**config.mk**
```make
export PLATFORM = asap7
export DESIGN_NAME = piso_n_unloader_flat
export DESIGN_NICKNAME = d
export VERILOG_FILES = /design/src/rtl/piso_n_unloader_pkg.sv /design/src/rtl/piso_n_unloader_if.sv /design/src/rtl/piso_n_unloader_stage.sv /design/src/rtl/piso_n_unloader.sv /design/src/flat_wrapper.sv
export SDC_FILE = /design/constraint.sdc
export NUM_CORES = 1
export LEC_CHECK = 0
export BUFFER_PORTS_ARGS = -buffer_cell BUFx4_ASAP7_75t_R
export CORE_MARGIN = 1.2
export CORE_UTILIZATION = 55
export CORNER = TC
export CTS_CLUSTER_DIAMETER = 15
export DETAILED_ROUTE_END_ITERATION = 12
export GPL_TIMING_DRIVEN = 0
export PLACE_DENSITY = 0.82
export SYNTH_ARGS = -nofsm -noshare
export SYNTH_HDL_FRONTEND = slang
export SYNTH_SLANG_ARGS = --single-unit
```
**constraint.sdc**
```tcl
# times in ps, capacitances in fF
create_clock -name clk_i -period 430 [get_ports clk_i]
set_input_delay 64.5 -clock clk_i [delete_from_list [all_inputs] [get_ports clk_i]]
set_output_delay 64.5 -clock clk_i [all_outputs]
set_load 1 [all_outputs]
```
**src/rtl/piso_n_unloader_pkg.sv**
```systemverilog
// Purpose: types and helpers shared by the parallel-in/serial-out unloader.
// Contents:
//   piso_state_t - FSM state encoding (IDLE, SEND)
//   cnt_width()  - word counter width, never less than 1 bit
package pipe_pkg;

  typedef enum logic {
    IDLE = 1'b0,
    SEND = 1'b1
  } piso_state_t;

  function automatic int cnt_width(input int width);
    return (width > 1) ? $clog2(width) : 1;
  endfunction

endpackage

```
**src/rtl/piso_n_unloader_if.sv**
```systemverilog
// Purpose: load and output stream handshake bundle for piso_n_unloader.
// Signals:
//   load_valid/load_ready/load_data - parallel vector load handshake
//   out_valid/out_ready/out_data    - serial word stream
//   out_last                        - current word is index 0 of the vector
// Modports:
//   slave  - the unloader side
//   master - the producer/consumer side that drives load_* and out_ready
interface piso_n_unloader_if #(
  parameter int WIDTH  = 4,
  parameter int HEIGHT = 5
);

  logic                          load_valid;
  logic                          load_ready;
  logic [WIDTH-1:0][HEIGHT-1:0]  load_data;
  logic                          out_valid;
  logic                          out_ready;
  logic [HEIGHT-1:0]             out_data;
  logic                          out_last;

  modport slave (
    input  load_valid, load_data, out_ready,
    output load_ready, out_valid, out_data, out_last
  );

  modport master (
    output load_valid, load_data, out_ready,
    input  load_ready, out_valid, out_data, out_last
  );

endinterface

```
**src/rtl/piso_n_unloader_stage.sv**
```systemverilog
// Purpose: one word register of the unloader shift chain.
// Ports:
//   clk_i        - clock
//   reset_i      - synchronous active-high reset, clears the word
//   load_i       - capture load_data_i (highest priority)
//   shift_i      - capture shift_data_i from the neighbour below
//   load_data_i  - parallel load value
//   shift_data_i - value shifted in from the lower index
//   data_o       - registered word
module piso_stage #(
  parameter int HEIGHT = 5
) (
  input  logic              clk_i,
  input  logic              reset_i,
  input  logic              load_i,
  input  logic              shift_i,
  input  logic [HEIGHT-1:0] load_data_i,
  input  logic [HEIGHT-1:0] shift_data_i,
  output logic [HEIGHT-1:0] data_o
);

  logic [HEIGHT-1:0] data_q;
  logic [HEIGHT-1:0] data_d;

  always_comb begin
    data_d = data_q;
    if (load_i) begin
      data_d = load_data_i;
    end else if (shift_i) begin
      data_d = shift_data_i;
    end
  end

  always_ff @(posedge clk_i) begin
    if (reset_i) begin
      data_q <= '0;
    end else begin
      data_q <= data_d;
    end
  end

  assign data_o = data_q;

endmodule

```
**src/rtl/piso_n_unloader.sv**
```systemverilog
// Purpose: accepts a packed [WIDTH-1:0][HEIGHT-1:0] vector in one handshake
//   and emits it one word per cycle, index WIDTH-1 first, index 0 last.
// Ports:
//   clk_i   - clock
//   reset_i - synchronous active-high reset
//   bus     - piso_n_unloader_if.slave (load and output streams)
//   busy_o  - high while a vector is being emitted
//
// state | meaning
// IDLE  | no vector held; ready to load; out_valid low
// SEND  | presenting word_q[WIDTH-1]; shifts up on each handshake
module piso_n_unloader
  import pipe_pkg::*;
#(
  parameter int WIDTH  = 4,
  parameter int HEIGHT = 5
) (
  input  logic               clk_i,
  input  logic               reset_i,
  piso_n_unloader_if.slave   bus,
  output logic               busy_o
);

  localparam int              CW       = cnt_width(WIDTH);
  localparam logic [CW-1:0]   CNT_LAST = CW'(WIDTH - 1);

  piso_state_t                    state_q, state_d;
  logic [CW-1:0]                  cnt_q, cnt_d;
  logic [WIDTH-1:0][HEIGHT-1:0]   word_q;

  logic is_send;
  logic is_last;
  logic out_hs;
  logic accept;
  logic shift_en;
  logic clear_en;
  logic stage_load;

  assign is_send  = (state_q == SEND);
  assign is_last  = is_send && (cnt_q == CNT_LAST);
  assign out_hs   = is_send && bus.out_ready;

  // Combinational from out_ready so a new vector can follow the last word
  // without a bubble.
  assign bus.load_ready = (state_q == IDLE) || (is_send && bus.out_ready && is_last);
  assign accept         = bus.load_valid && bus.load_ready;

  assign shift_en   = out_hs && !is_last;
  // Final word leaves with nothing behind it: wipe the chain so IDLE holds zeros.
  assign clear_en   = out_hs && is_last && !bus.load_valid;
  assign stage_load = accept || clear_en;

  assign bus.out_valid = is_send;
  assign bus.out_last  = is_last;
  assign bus.out_data  = is_send ? word_q[WIDTH-1] : '0;
  assign busy_o        = is_send;

  for (genvar i = 0; i < WIDTH; i++) begin : g_stage
    logic [HEIGHT-1:0] shift_in;
    if (i == 0) begin : g_bottom
      assign shift_in = '0;
    end else begin : g_upper
      assign shift_in = word_q[i-1];
    end

    piso_stage #(.HEIGHT(HEIGHT)) u_stage (
      .clk_i        (clk_i),
      .reset_i      (reset_i),
      .load_i       (stage_load),
      .shift_i      (shift_en),
      .load_data_i  (accept ? bus.load_data[i] : '0),
      .shift_data_i (shift_in),
      .data_o       (word_q[i])
    );
  end

  always_comb begin
    state_d = state_q;
    cnt_d   = cnt_q;
    unique case (state_q)
      IDLE: begin
        if (accept) begin
          state_d = SEND;
          cnt_d   = '0;
        end
      end
      SEND: begin
        if (out_hs) begin
          if (!is_last) begin
            cnt_d = cnt_q + CW'(1);
          end else if (bus.load_valid) begin
            cnt_d = '0;
          end else begin
            state_d = IDLE;
          end
        end
      end
      default: state_d = IDLE;
    endcase
  end

  always_ff @(posedge clk_i) begin
    if (reset_i) begin
      state_q <= IDLE;
      cnt_q   <= '0;
    end else begin
      state_q <= state_d;
      cnt_q   <= cnt_d;
    end
  end

endmodule

```
**src/flat_wrapper.sv**
```systemverilog
// flat-port wrapper written by rule: the top's interface ports become plain ports
module piso_n_unloader_flat import pipe_pkg::*;
#(
  parameter int WIDTH  = 4,
  parameter int HEIGHT = 5
)
  (clk_i, reset_i, busy_o, bus_load_valid, bus_load_data, bus_out_ready, bus_load_ready, bus_out_valid, bus_out_data, bus_out_last);
  piso_n_unloader_if #(.WIDTH(WIDTH), .HEIGHT(HEIGHT)) bus_i ();
  input  logic clk_i;
  input  logic reset_i;
  output logic busy_o;
  input wire logic [$bits(bus_i.load_valid)-1:0] bus_load_valid;
  input wire logic [$bits(bus_i.load_data)-1:0] bus_load_data;
  input wire logic [$bits(bus_i.out_ready)-1:0] bus_out_ready;
  output wire logic [$bits(bus_i.load_ready)-1:0] bus_load_ready;
  output wire logic [$bits(bus_i.out_valid)-1:0] bus_out_valid;
  output wire logic [$bits(bus_i.out_data)-1:0] bus_out_data;
  output wire logic [$bits(bus_i.out_last)-1:0] bus_out_last;
  assign bus_i.load_valid = bus_load_valid;
  assign bus_i.load_data = bus_load_data;
  assign bus_i.out_ready = bus_out_ready;
  assign bus_load_ready = bus_i.load_ready;
  assign bus_out_valid = bus_i.out_valid;
  assign bus_out_data = bus_i.out_data;
  assign bus_out_last = bus_i.out_last;
  piso_n_unloader #(.WIDTH(WIDTH), .HEIGHT(HEIGHT)) u_core (.clk_i(clk_i), .reset_i(reset_i), .bus(bus_i), .busy_o(busy_o));
endmodule
```
==> summary.md <==
| Metric | Value |
|---|---|
| Die Area | `around 66 um2` |
| Hold_sp | `reset_i` |
| CTS sink count | `23` |
| CP startpoint | `u_core.cnt_q[1]` |
| Clk Tree Root Cell | `BUFx2` |
| R2R Path End | `u_core.g_stage[2].u_stage.data_o[1]` |
| Drt pass-1 iters | `3` |
| Cell area after synthesis | `about 18 um2` |
| Clk slew on worst S/H paths | `approximately 39 ps` |
| Worst path depth | `4` |
| Core area | `around 30 um2` |
| Row count | `20` |
| Largest net degree at the start of global routing | `13` |
| Dpl hpwl | `~270 um` |
| Lkg Pwr | `about 18 nW` |
| First-pass GRT wire length | `between 500 and 600 um` |
| Max-Cap Viols | `0` |
| DIE WIDTH | `between 8 and 9 um` |
| Syn Inst Count | `140` |
| Routed via count | `approximately 1,400` |
| Max Transition Viols Final | `0` |
| 1st-iter DRT viols | `37` |
| CTS tree | `built` |
| Final period utilization | `approximately three quarters` |
| Num CTS Buffers | `3` |
| Dominant cell by count in the synthesized netlist | `INVx1` |
| Hold buffer count at CTS | `0` |
| Wire per inst | `1.62 um` |
| Crit-path slowest cell | `DFFHQNx1` |
| Post-DRT Antenna Nets | `0` |
| Post-Syn Nets | `roughly 160` |
| RSZ-0062 raised after global routing | `false` |
| WS Path Type | `reg -> out` |
| Fmax achieved | `3.16 GHz` |
| Fin nets | `approximately 200` |
| Worst skew pair latency | `about 50 ps` |
| Post-synthesis sequential area ratio | `between 30% and 40%` |
| Flop2flop setup slack | `about 180 ps` |
| Cell Chain, Critical Path | `NOR2x2, AO21x1, BUFx2, BUFx4` |
| Crit-path max cell delay | `between 80 and 90 ps` |
| Hold Fails Final Rpt | `0` |
| Setup TNS | `0 ps` |
| Share of cells above drive strength 1 | `42.5%` |
| Status | `completed` |
| H-tree depth | `1` |
| WP data arrival | `252 ps` |
| Post-synth top flop | `DFFHQNx1` |
| Crit path capture type | `output pin` |
| Post-CTS Resized | `0` |
| Final setup violation count | `0` |
| Io pins | `33` |
| Grt ovf | `0` |
| Startpoint Class | `flop` |
| Top-area cell type share of the netlist area | `approximately 37%` |
| Worst Skew | `about 4.1 ps` |
| Global Route Usage Sum | `6.78%` |
| Setup repair bufs after CTS | `0` |
| Final min period | `roughly 320 ps` |
| # diodes | `0` |
| Fin util | `74.2%` |
| Buffers on Ports | `30` |
| Max Buffers Root-to-Sink | `2` |
| Family with the most delay on the worst path | `flip-flops` |
| Initial cell density of the core | `59.4%` |
| FF-to-FF Start | `u_core.cnt_q[1]` |
| Drt via density | `6.38` |
| Relative max-transition margin | `80.6%` |
| Area grow syn2layout | `24.8%` |
| CP bufs+invs | `2` |
| Critical Path RT | `between 300 and 400 ps` |
| R2R depth | `5` |
| Ys async rst share | `0%` |
| Library cells used by synthesis | `20` |
| Maximum vdd drop | `about 3.2 mV` |
| RD Place Congestion | `0.467` |
| Area leader, netlist | `DFFHQNx1` |
| Largest cells by area after synthesis | `DFFHQNx1 37%, AOI211x1 14%, OA211x2 9.6%, OR3x1 7.7%, INVx1 6.5%` |
| Vias in the first global route | `about 1,400` |
| Commonest cells in the netlist | `27 x INVx1, 23 x DFFHQNx1, 16 x OR3x1` |
| CP endpoint | `bus_load_ready` |
| Critical-path maximum fanout | `9` |
| Min-delay worst type | `in -> reg` |
| Avg Cell Area, Syn | `around 0.13 um2` |
| Final wirelength | `347 um` |
| Worst-margin pin slew | `approximately 62 ps` |
| Yosys warns | `1` |
| Die height | `8.15 um` |
| Register bit count reported by yosys | `23` |
| Power Density | `about 6000 nW/um2` |
| DRC Markers | `0` |
[logic make-up (layout without fill, tap and decap cells)]
logic type / after synthesis / count (layout) / synth area share, %
xor gates and xnor gates: 1 / 1 / 0.881
AOI/OAI and AO/OA: 43 / 43 / 32.3
buffers and inverters: 40 / 74 / 13.5
DFF: 23 / 23 / 36.9
and+or+nand+nor: 33 / 33 / 16.5
[power by group]
part           internal [W]  switching (W)  total (W)
clock            0.00000953      0.0000191  0.0000286
combinational     0.0000192      0.0000151  0.0000343
sequential        0.0000691     0.00000358  0.0000727
total             0.0000978      0.0000378   0.000136
[worst min path at each step]
stage / endpoint / slack, ps / cells past startpoint
floorplan: u_core.g_stage[1].u_stage.data_o[0] / 55 / 1
global placement: u_core.g_stage[2].u_stage.data_o[4] / 57 / 1
detailed placement: u_core.g_stage[1].u_stage.data_o[4] / 57 / 1
CTS: u_core.g_stage[3].u_stage.data_o[4] / 33 / 2
global route: u_core.g_stage[1].u_stage.data_o[0] / 33 / 2
finish: u_core.g_stage[3].u_stage.data_o[4] / 33 / 2
[stage by stage]
step	worst slack (ps)	hold WS (ps)	power [W]	instance area, um2	std cells
detailed placement	174	57.4	0.000110	22.4	210
global route	102	33.0	0.000140	22.7	214
finish	114	32.8	0.000136	22.7	214
floorplan	202	55.5	0.0000996	18.2	140
global placement	175	57.0	0.000109	22.4	210
CTS	113	33.2	0.000136	22.7	214
[worst reg2reg max path: stages, from the launching register on]
cell	delay [ps]
DFFHQNx1	82
NOR2x2	37
BUFx6f	31
OR3x1	30
OA211x2	36
AOI211x1	15
[sequential cells by signal (all words and copies together) (netlist names)]
signal                         flops
u_core.bus.out_valid               1
u_core.g_stage.u_stage.data_o     20
u_core.cnt_q                       2
[layout make-up]
| cell class | instances | area (um2) |
|---|---|---|
| plain buffers | 13 | 1.27 |
| clock buffers | 4 | 0.292 |
| fillers | 173 | 7.90 |
| inverters | 27 | 1.18 |
| multi-input cells | 77 | 9.04 |
| flip-flops and latches | 23 | 6.71 |
| well taps | 40 | 1.17 |
| repair buffers | 30 | 3.06 |
[per-layer routing]
layer  routed length, um  track usage, %  vias to the layer above
M7                     0               0                        -
M6                     0               0                        0
M5                    23            3.31                        0
M4                    31            2.50                       22
M3                   168            13.4                       85
M2                   123            14.0                      708
M1                     -               -                      551
[placed cells by master, fill, tap and decap left out, drive strengths merged]
| master | instances |
|---|---|
| AND2 | 8 |
| AO21 | 1 |
| AO32 | 7 |
| AOI21 | 1 |
| AOI211 | 15 |
| AOI22 | 1 |
| BUF | 47 |
| DFFHQN | 23 |
| INV | 27 |
| NAND2 | 3 |
| NOR2 | 6 |
| OA21 | 1 |
| OA211 | 15 |
| OAI21 | 2 |
| OR3 | 16 |
| XNOR2 | 1 |
Power figures use the tool's default switching activity.
